<file path="src/rtl/apb3_master_if.sv">
// apb3_master_if: bundles the command stream, response stream and APB3 bus of apb3_master
//   cmd_*   : valid/ready command stream (write flag, address, write data)
//   rsp_*   : valid/ready response stream (read data, slave error, watchdog abort)
//   P*      : APB3 requester signals towards the responder
//   modport master : view of the initiator (apb3_master)
//   modport slave  : view of everything around it (command source, response sink, APB responder)
interface apb3_master_if #(
    parameter int ADDR_WIDTH = 16,
    parameter int DATA_WIDTH = 32
);
    logic                  cmd_valid;
    logic                  cmd_ready;
    logic                  cmd_write;
    logic [ADDR_WIDTH-1:0] cmd_addr;
    logic [DATA_WIDTH-1:0] cmd_wdata;
    logic                  rsp_valid;
    logic                  rsp_ready;
    logic [DATA_WIDTH-1:0] rsp_rdata;
    logic                  rsp_slverr;
    logic                  rsp_timeout;
    logic [ADDR_WIDTH-1:0] PADDR;
    logic                  PSEL;
    logic                  PENABLE;
    logic                  PWRITE;
    logic [DATA_WIDTH-1:0] PWDATA;
    logic                  PREADY;
    logic [DATA_WIDTH-1:0] PRDATA;
    logic                  PSLVERROR;

    modport master (
        input  cmd_valid, cmd_write, cmd_addr, cmd_wdata, rsp_ready, PREADY, PRDATA, PSLVERROR,
        output cmd_ready, rsp_valid, rsp_rdata, rsp_slverr, rsp_timeout,
               PADDR, PSEL, PENABLE, PWRITE, PWDATA
    );

    modport slave (
        output cmd_valid, cmd_write, cmd_addr, cmd_wdata, rsp_ready, PREADY, PRDATA, PSLVERROR,
        input  cmd_ready, rsp_valid, rsp_rdata, rsp_slverr, rsp_timeout,
               PADDR, PSEL, PENABLE, PWRITE, PWDATA
    );
endinterface

</file>
<file path="src/rtl/apb3_master.sv">
// apb3_master: single-outstanding APB3 initiator turning a valid/ready command stream into
// SETUP/ACCESS transfers and returning each result on a valid/ready response stream.
//   clk    : sole clock, rising edge
//   resetn : asynchronous, active-low reset
//   bus    : apb3_master_if.master (cmd_* in, rsp_* out, APB3 requester signals)
// Optional watchdog: define APB3_MASTER_TIMEOUT_EN to abort ACCESS after TIMEOUT PREADY-low
// cycles; without it ACCESS waits indefinitely and rsp_timeout is tied low.
module apb3_master #(
    parameter int ADDR_WIDTH = 16,
    parameter int DATA_WIDTH = 32,
    parameter int TIMEOUT    = 255
) (
    input  logic          clk,
    input  logic          resetn,
    apb3_master_if.master bus
);
    localparam logic [1:0] IDLE   = 2'd0;
    localparam logic [1:0] SETUP  = 2'd1;
    localparam logic [1:0] ACCESS = 2'd2;
    localparam logic [1:0] RESP   = 2'd3;

    if (TIMEOUT < 1) begin : g_timeout_check
        $error("apb3_master: TIMEOUT must be at least 1");
    end

    logic [1:0] state;
    logic [1:0] state_n;
    logic       accept;
    logic       done;
    logic       abort;

    // A new command can ride on the response handshake so back-to-back transfers skip IDLE.
    assign bus.cmd_ready = (state == IDLE) || (state == RESP && bus.rsp_ready);
    assign accept        = bus.cmd_valid && bus.cmd_ready;
    assign done          = (state == ACCESS) && bus.PREADY;

    // Bus strobes decode straight from the state register so reset drops them at once.
    assign bus.PSEL      = (state == SETUP) || (state == ACCESS);
    assign bus.PENABLE   = (state == ACCESS);
    assign bus.rsp_valid = (state == RESP);

`ifdef APB3_MASTER_TIMEOUT_EN
    localparam int CW = $clog2(TIMEOUT + 1);

    logic [CW-1:0] wait_cnt;
    logic          timeout_q;

    // The abort fires in the wait cycle that would bring the count to TIMEOUT;
    // a PREADY in that same cycle completes normally instead.
    assign abort           = (state == ACCESS) && !bus.PREADY && (wait_cnt == CW'(TIMEOUT - 1));
    assign bus.rsp_timeout = timeout_q;

    always_ff @(posedge clk or negedge resetn) begin
        if (!resetn) begin
            wait_cnt  <= '0;
            timeout_q <= 1'b0;
        end else begin
            if (state == SETUP)
                wait_cnt <= '0;
            else if (state == ACCESS && !bus.PREADY)
                wait_cnt <= wait_cnt + 1'b1;
            if (done)
                timeout_q <= 1'b0;
            else if (abort)
                timeout_q <= 1'b1;
        end
    end
`else
    assign abort           = 1'b0;
    assign bus.rsp_timeout = 1'b0;
`endif

    always_comb begin
        state_n = (state == IDLE)   ? (accept ? SETUP : IDLE) :
                  (state == SETUP)  ? ACCESS :
                  (state == ACCESS) ? ((done || abort) ? RESP : ACCESS) :
                  accept            ? SETUP :
                  bus.rsp_ready     ? IDLE : RESP;
    end

    always_ff @(posedge clk or negedge resetn) begin
        if (!resetn) begin
            state          <= IDLE;
            bus.PADDR      <= '0;
            bus.PWRITE     <= 1'b0;
            bus.PWDATA     <= '0;
            bus.rsp_rdata  <= '0;
            bus.rsp_slverr <= 1'b0;
        end else begin
            state <= state_n;
            if (accept) begin
                bus.PADDR  <= bus.cmd_addr;
                bus.PWRITE <= bus.cmd_write;
                bus.PWDATA <= bus.cmd_wdata;
            end
            if (done) begin
                bus.rsp_rdata  <= bus.PWRITE ? '0 : bus.PRDATA;
                bus.rsp_slverr <= bus.PSLVERROR;
            end else if (abort) begin
                bus.rsp_rdata  <= '0;
                bus.rsp_slverr <= 1'b1;
            end
        end
    end
endmodule

</file>
<file path="src/flat_wrapper.sv">
// flat-port wrapper written by rule: the top's interface ports become plain ports
module apb3_master_flat 
#(
    parameter int ADDR_WIDTH = 16,
    parameter int DATA_WIDTH = 32,
    parameter int TIMEOUT    = 255
)
  (clk, resetn, bus_cmd_valid, bus_cmd_write, bus_cmd_addr, bus_cmd_wdata, bus_rsp_ready, bus_PREADY, bus_PRDATA, bus_PSLVERROR, bus_cmd_ready, bus_rsp_valid, bus_rsp_rdata, bus_rsp_slverr, bus_rsp_timeout, bus_PADDR, bus_PSEL, bus_PENABLE, bus_PWRITE, bus_PWDATA);
  apb3_master_if #(.ADDR_WIDTH(ADDR_WIDTH), .DATA_WIDTH(DATA_WIDTH)) bus_i ();
  input  logic clk;
  input  logic resetn;
  input wire logic [$bits(bus_i.cmd_valid)-1:0] bus_cmd_valid;
  input wire logic [$bits(bus_i.cmd_write)-1:0] bus_cmd_write;
  input wire logic [$bits(bus_i.cmd_addr)-1:0] bus_cmd_addr;
  input wire logic [$bits(bus_i.cmd_wdata)-1:0] bus_cmd_wdata;
  input wire logic [$bits(bus_i.rsp_ready)-1:0] bus_rsp_ready;
  input wire logic [$bits(bus_i.PREADY)-1:0] bus_PREADY;
  input wire logic [$bits(bus_i.PRDATA)-1:0] bus_PRDATA;
  input wire logic [$bits(bus_i.PSLVERROR)-1:0] bus_PSLVERROR;
  output wire logic [$bits(bus_i.cmd_ready)-1:0] bus_cmd_ready;
  output wire logic [$bits(bus_i.rsp_valid)-1:0] bus_rsp_valid;
  output wire logic [$bits(bus_i.rsp_rdata)-1:0] bus_rsp_rdata;
  output wire logic [$bits(bus_i.rsp_slverr)-1:0] bus_rsp_slverr;
  output wire logic [$bits(bus_i.rsp_timeout)-1:0] bus_rsp_timeout;
  output wire logic [$bits(bus_i.PADDR)-1:0] bus_PADDR;
  output wire logic [$bits(bus_i.PSEL)-1:0] bus_PSEL;
  output wire logic [$bits(bus_i.PENABLE)-1:0] bus_PENABLE;
  output wire logic [$bits(bus_i.PWRITE)-1:0] bus_PWRITE;
  output wire logic [$bits(bus_i.PWDATA)-1:0] bus_PWDATA;
  assign bus_i.cmd_valid = bus_cmd_valid;
  assign bus_i.cmd_write = bus_cmd_write;
  assign bus_i.cmd_addr = bus_cmd_addr;
  assign bus_i.cmd_wdata = bus_cmd_wdata;
  assign bus_i.rsp_ready = bus_rsp_ready;
  assign bus_i.PREADY = bus_PREADY;
  assign bus_i.PRDATA = bus_PRDATA;
  assign bus_i.PSLVERROR = bus_PSLVERROR;
  assign bus_cmd_ready = bus_i.cmd_ready;
  assign bus_rsp_valid = bus_i.rsp_valid;
  assign bus_rsp_rdata = bus_i.rsp_rdata;
  assign bus_rsp_slverr = bus_i.rsp_slverr;
  assign bus_rsp_timeout = bus_i.rsp_timeout;
  assign bus_PADDR = bus_i.PADDR;
  assign bus_PSEL = bus_i.PSEL;
  assign bus_PENABLE = bus_i.PENABLE;
  assign bus_PWRITE = bus_i.PWRITE;
  assign bus_PWDATA = bus_i.PWDATA;
  apb3_master #(.ADDR_WIDTH(ADDR_WIDTH), .DATA_WIDTH(DATA_WIDTH), .TIMEOUT(TIMEOUT)) u_core (.clk(clk), .resetn(resetn), .bus(bus_i));
endmodule
</file>
<file path="config.mk">
export PLATFORM = ihp-sg13g2
export DESIGN_NAME = apb3_master_flat
export DESIGN_NICKNAME = d
export VERILOG_FILES = /design/src/rtl/apb3_master_if.sv /design/src/rtl/apb3_master.sv /design/src/flat_wrapper.sv
export SDC_FILE = /design/constraint.sdc
export NUM_CORES = 1
export LEC_CHECK = 0
export BUFFER_PORTS_ARGS = -buffer_cell sg13g2_buf_1
export CAP_MARGIN = 20
export CORE_MARGIN = 20
export CORE_UTILIZATION = 56
export CTS_BUF_LIST = sg13g2_buf_8 sg13g2_buf_16
export DETAILED_ROUTE_END_ITERATION = 10
export HOLD_SLACK_MARGIN = 0.06
export PLACE_DENSITY = 0.92
export SLEW_MARGIN = 25
export SYNTH_ARGS = -nofsm -noshare
export SYNTH_HDL_FRONTEND = slang
export SYNTH_SLANG_ARGS = --single-unit
export TNS_END_PERCENT = 10
</file>
<file path="constraint.sdc">
create_clock -name clk -period 2.1 [get_ports clk]
set_input_delay 0.315 -clock clk [delete_from_list [all_inputs] [get_ports clk]]
set_output_delay 0.315 -clock clk [all_outputs]
set_load 0.05 [all_outputs]
</file>
======== Word-level counts from Yosys, hierarchy flattened ========
Index checks and enable logic that the tools add are counted.
W data, S select, Z words.
storage, ports and cells
  register bits after elaboration ......... 84
  input bits .............................. 87
  output and inout bits ................... 87
  logic and storage cells ................. 25
cells by class
  eq/ne operators ......................... 3
  multiplexer cells ....................... 10
  reductions and logical operators ........ 6
operators with widths
  kind                  count
  $mux W32              2
  $mux W2               5
  $eq A2 B2 Y1 const B  2
  $logic_and A1 B1 Y1   3
  $mux W1               3
  $eq A2 B1 Y1 const B  1
  $logic_not A2 Y1      1
  $logic_or A1 B1 Y1    2

======== Depth between registers and ports, before layout ========
Gate-level depths: netlist (run 1).
  depth in word-level cells ............... 8
  gate-level depth with buffers ........... 7
  gate-level depth less buffers ........... 4

======== Worst setup path before layout (run 1) ========
No wires, ideal clock.
  path type ............................... in2out
  from .................................... in bus_rsp_ready
  to ...................................... out bus_cmd_ready
  data arrival time ....................... 0.841 ns
  required time ........................... 1.785 ns
  path slack .............................. 0.944 ns
  stages .................................. 5
  buffers on the path ..................... 2
  path through ............................ nand2_1 > buf_1 > buf_2 > a21o_1 > inv_1
between the ends
  word-level cells in the longest chain between the ends .. 2
ends and longest elaborated chain
  item                 line                text
  from (decl)          flat_wrapper.sv:16  input wire logic [$bits(bus_i.rsp_ready)-1:0] bus_rsp_ready;
  $logic_and A1 B1 Y1  apb3_master.sv:33   assign bus.cmd_ready = (state == IDLE) || (state == RESP && bus.rsp_ready);
  $logic_or A1 B1 Y1   apb3_master.sv:33
  to (decl)            flat_wrapper.sv:20  output wire logic [$bits(bus_i.cmd_ready)-1:0] bus_cmd_ready;
Every way passes these cells.

======== Worst setup path in the final report (run 1) ========
  from .................................... reg u_core.state[1]
  to ...................................... out bus_cmd_ready
between the ends
  word-level cells in the longest chain between the ends .. 3
  elaborated cells between the ends (all ways) .. 4
  classes of those cells .................. 1 x eq/ne; 3 x reduce/logical
ends and longest elaborated chain
  item                    line               text
  from (decl)             apb3_master.sv:26  logic [1:0] state;
  from (signal assigned)  apb3_master.sv:90  state <= state_n;
  $eq A2 B2 Y1            apb3_master.sv:33
  $logic_and A1 B1 Y1     apb3_master.sv:33
  $logic_or A1 B1 Y1 *    apb3_master.sv:33
Every way passes the cells marked *; elsewhere a longest branch is shown, timed or not.

==> results of run 1 <==
## worst paths after layout
kind,from,end,depth (start not counted)
hold reg to reg,u_core.bus.rsp_rdata[11],u_core.bus.rsp_rdata[11],2
setup / recovery,u_core.state[1],bus_cmd_ready,4
setup reg to reg,u_core.state[1],u_core.bus.PWDATA[6],5
min in group asynchronous,resetn,u_core.bus.PADDR[0],1
max in group asynchronous,resetn,u_core.bus.PWDATA[17],3
hold / removal,bus_PRDATA[28],u_core.bus.rsp_rdata[28],3
## state kept, by name (all words and copies together), names as in the netlist
signal and cells:
u_core.bus.PWRITE 1, u_core.state 2, u_core.bus.rsp_rdata 32, u_core.bus.PWDATA 32
u_core.bus.rsp_slverr 1, u_core.bus.PADDR 16
## cell usage after synthesis (all sizes together)
cell	number	area [um^2]
inv	53	288
dfrbpq	84	4120
o21ai	83	753
nand2	66	483
nor2b	2	21.8
xor2	1	14.5
nand2b	1	9.07
a221oi	49	711
and3	1	12.7
a21o	1	12.7
nor2	1	7.26
tielo	1	7.26
buf	57	628
mux2	1	18.1
a21oi	148	1340
## cell families (layout without fill, tap and decap cells)
logic type | after synthesis | count (layout) | share of synthesized area [%]
simple gates | 71 | 71 | 6.33
flops | 84 | 84 | 48.8
other cells | 1 | 1 | 0.0862
compound gates | 281 | 281 | 33.5
mux | 1 | 1 | 0.215
buf+inv | 110 | 342 | 10.9
xor+xnor | 1 | 1 | 0.172
## placed cells by master (no fill, tap or decap), types with 5 or more instances in the layout
cell type  count
dfrbpq_1      84
buf_1        255
inv_1         65
a21oi_1      148
a221oi_1      49
buf_2          5
nand2_1       65
buf_16        16
o21ai_1       83
## routing by layer
| metal | vias up | global-route usage (%) |
|---|---|---|
| Metal5 | - | 0 |
| Metal4 | 4 | 0.676 |
| Metal3 | 343 | 14.5 |
| Metal2 | 2314 | 30.8 |
| Metal1 | 2475 | - |
## layout make-up
cell class / count / share of cell area (%)
multi-input combinational: 354 / 32.2
timing repair buffer: 260 / 18.0
clock inverter: 12 / 0.622
tie: 1 / 0.0691
clock buffer: 17 / 7.13
inverter: 53 / 2.75
sequential: 84 / 39.2
## through the flow
step / power [uW] / std cells / setup WS, ps / hold slack (ps)
floorplan: 5770 / 549 / 944 / 365
global placement: 6450 / 752 / 647 / 270
detailed placement: 6640 / 752 / 563 / 274
CTS: 8340 / 781 / 510 / 179
global route: 8720 / 781 / 465 / 180
finish: 8320 / 781 / 542 / 196
## power breakdown
part	total, uW	switching, uW	internal (uW)
Combinational	3310	2500	805
Clock	1680	529	1160
Sequential	3330	285	3050
Total	8320	3320	5010
## critical path, stage by stage, from the launching register on
cell	delay [ps]
dfrbpq_1	260
nand2_1	250
a21o_1	180
inv_1	50
buf_1	210
==> results.ini, run 1 <==
[outcome]
status = finished with violations
violations = max-fanout violations

[die]
die_width_um = 163
tap_cells = 0
io-pin-count = 174
die_y_um = 163
core_region_area_um2 = 14300
rows = 31
die_area_um2 = 26500
start_util_pct = 58.7

[timing]
drv_slew = 0
drv_fanout = 1
fin_tns_setup_ps = 0
relSlewSlack_pct = 86.4
rsz0062_at_grt = false
worstMarginPinSlew_ps = 341
fin_crit_ps = 1560
finalCritPeriodShare_pct = 74.2
setup_viol = 0
clock-skew-final_ps = 5.16
max_freq_mhz = 642
finalHoldViolCount = 0

[clock_network]
cts-root-buf = buf_8
clock_latency_ps = 290
cts_buffers = 17
htreeDepth = 4
cts_sinks = 84
cts_tree = built
postCtsHoldBufs = 0
cts.repair.resized = 0
cts_setup_buffers = 0
clkTransAtPathRegs_ps = 30
clockBufferDepth = 2

[global_route]
grt_pass1_vias = 4811
grt_max_degree = 17
antenna_found_initial = 0
grt_pass1_wl_um = 33300
grt_overflow = 0
grt_usage_pct = 11.0

[drt]
first_pass_iters = 5
drt-metal2-wl_um = 11800
wirelength_um = 22000
drcViolationCount = 0
avgViaCountPerCell = 6.58
vias = 5136
dr.max_layer_used = Metal5
drt_iter0_drc = 444
metal4WireLength_um = 1650
ant_nets = 0
post_drt_wl_per_cell_um = 28.1
dr_wl_metal3_um = 8450

[final_layout]
fill_cells = 666
fin_area_um2 = 10500
register_area_um2 = 4120
drive_gt1_share_pct = 3.07
multi_input_area_um2 = 3390
diodes = 0
nets = 858
utilization_pct = 73.3
syn2layout_area_growth_pct = 24.7

[synthesis]
yosysUniqueCellTypes = 20
syn_avg_cell_area_um2 = 15.3
yosys_warnings = 1
netlist_area_um2 = 8420
ys_seq_area_share_pct = 48.8
ys_seq_elements = 84
syn_nets = 636
syn_inst = 549

[critical_path]
r2r_slack_ps = 780
cp.required_ps = 1780
critPathCaptureType = output port
cp-start-kind = register
crit_type = register to output port
path_max_fanout = 8
crit_arrival_ps = 1240

[placement]
placed_cell_area_um2 = 9690
gp_congestion = 0.552
port_buffers = 172
hpwl_um = 17800

[min_path]
hp-class = primary input to register

[pwr]
peakVddDrop_mv = 10.1
pwr_density_cell_nw_per_um2 = 792
leakage_uw = 0.307

[flow_run]
drv_cap = 0

(Power assumes the default switching activity.)
==> inputs of run 2 (changes only) <==
Settings changed: CORE_UTILIZATION 56 to 52, PLACE_DENSITY 0.92 to 0.86.
Clock period 2.1 ns to 1.55 ns, I/O delays scaled along.
==> results.ini, run 2 (synthesized netlist as in run 1, its figures left out) <==
[outcome]
status = finished with violations
violations = max-fanout violations

[timing]
max_freq_mhz = 707
hold_ws_ps = 109  ; -86.8 ps
drv_fanout = 1  ; unchanged
fin_tns_setup_ps = 0  ; unchanged
fin_crit_ps = 1420
setup_viol = 0  ; unchanged
clock-skew-final_ps = 4.09  ; -1.07 ps
drv_slew = 0  ; unchanged
rsz0062_at_grt = false
relSlewSlack_pct = 90.4  ; +4.0 points
finalCritPeriodShare_pct = 91.3
finalHoldViolCount = 0  ; unchanged
worstMarginPinSlew_ps = 241  ; -99.4 ps

[drt]
dr_wl_metal3_um = 9030  ; +6.8%
avgViaCountPerCell = 6.57  ; -0.15%
wirelength_um = 22100  ; +0.60%
drt-metal2-wl_um = 11400  ; -3.6%
dr.max_layer_used = Metal5
drt_iter0_drc = 397  ; -11%
post_drt_wl_per_cell_um = 27.7  ; -1.5%
first_pass_iters = 5  ; unchanged
drcViolationCount = 0  ; unchanged
ant_nets = 0  ; unchanged
vias = 5240  ; +2.0%
metal4WireLength_um = 1650  ; unchanged

[final_layout]
fin_area_um2 = 10700  ; +1.4%
fill_cells = 752  ; +13%
syn2layout_area_growth_pct = 26.5
drive_gt1_share_pct = 3.51  ; +0.44 points
biggestRegsByFlops = u_core.bus.PWDATA: 32 flops, u_core.bus.rsp_rdata: 32 flops, u_core.bus.PADDR: 16 flops
nets = 875  ; +2.0%
layout_common_cells = buf_1 (268), a21oi_1 (148), dfrbpq_1 (84), o21ai_1 (83)
final_common_cell = buf_1
diodes = 0  ; unchanged

[critical_path]
cp-start-kind = register
path_cells = nand2_1 -> a21o_1 -> inv_1 -> buf_1
r2r-end = u_core.bus.PWDATA[1]
crit_arrival_ps = 1180  ; -60 ps
critPathMaxStageDelay_ps = 260  ; about the same
startpoint = u_core.state[1]
crit_slowest_cell = dfrbpq_1
critPathCaptureType = output port
crit_type = register to output port
r2r_cells = 6  ; +1
r2r_slack_ps = 210  ; -570 ps
r2r-start = u_core.state[1]
path_max_fanout = 8  ; unchanged
cp.required_ps = 1320  ; -460 ps

[global_route]
grt_pass1_vias = 4905  ; +2.0%
antenna_found_initial = 0  ; unchanged
grt_usage_pct = 10.4  ; -0.62 points
grt_max_degree = 17  ; unchanged
grt_overflow = 0  ; unchanged
grt_pass1_wl_um = 33800  ; +1.5%

[min_path]
hp-start = bus_PRDATA[12]
worst_hold_path.endpoint = u_core.bus.rsp_rdata[12]
hp-class = primary input to register
holdPathStages = 3  ; unchanged

[pwr]
leakage_uw = 0.359  ; +17%
pwr_density_cell_nw_per_um2 = 1070  ; +34%
peakVddDrop_mv = 21.5  ; +110%

[clock_network]
cts_buffers = 17  ; unchanged
cts-root-buf = buf_8
clockBufferDepth = 2  ; unchanged
clock_latency_ps = 290  ; about the same
cts_tree = built
htreeDepth = 4  ; unchanged
clkTransAtPathRegs_ps = 30  ; about the same
cts_setup_buffers = 0  ; unchanged
cts.repair.resized = 0  ; unchanged
cts_sinks = 84  ; unchanged
postCtsHoldBufs = 0  ; unchanged

[die]
start_util_pct = 55.0  ; -3.8 points
die_width_um = 167  ; +2.8%
die_y_um = 167  ; +2.8%
io-pin-count = 174  ; unchanged
core_region_area_um2 = 15300  ; +6.9%
tap_cells = 0  ; unchanged
rows = 32  ; +3.2%
die_area_um2 = 28000  ; +5.8%

[placement]
gp_congestion = 0.567  ; +2.8%
hpwl_um = 18100  ; +1.6%
port_buffers = 172  ; unchanged
placed_cell_area_um2 = 9840  ; +1.6%

[flow_run]
drv_cap = 0  ; unchanged

## run 2: layout make-up
type,count,area [um^2],share of cell area [%]
Multi-Input combinational cell,354,3390,31.8
Sequential cell,84,4120,38.6
Inverter,53,288,2.71
Clock buffer,17,749,7.03
Tie cell,1,7.26,0.0681
Timing Repair Buffer,277,2050,19.2
Clock inverter,12,65.3,0.613
## run 2: critical path, delay by kind of cell (launching register included)
kind            cells  cell delay, ps
compound gates      1             190
flops               1             260
simple gates        1             200
buf+inv             2             240
## run 2: power breakdown
| part | switching [uW] | internal (uW) | total (uW) |
|---|---|---|---|
| combinational | 3390 | 1140 | 4530 |
| clock | 719 | 1570 | 2280 |
| sequential | 407 | 4130 | 4540 |
## run 2: worst max path at each step
stage,slack [ps],depth (start not counted),end
final,130,4,bus_cmd_ready
after global routing,40,4,bus_cmd_ready
after CTS,120,4,bus_cmd_ready
after detailed placement,140,7,u_core.bus.PWDATA[1]
after global placement,330,8,u_core.bus.PWRITE
after floorplan,490,3,bus_PSEL
## run 2: metal layers
| metal | global-route usage (%) | vias up |
|---|---|---|
| Metal5 | 0 | - |
| Metal4 | 0.511 | 2 |
| Metal3 | 14.7 | 328 |
| Metal2 | 27.9 | 2395 |
| Metal1 | - | 2515 |
## run 2: metrics by stage
stage	setup slack [ps]	utilization, %	cells	power, uW
floorplan	488	-	549	7820
global placement	328	64.2	768	8820
detailed placement	143	64.2	769	9050
CTS	116	69.5	798	11400
global route	39.4	69.5	798	11900
finish	135	69.5	798	11400
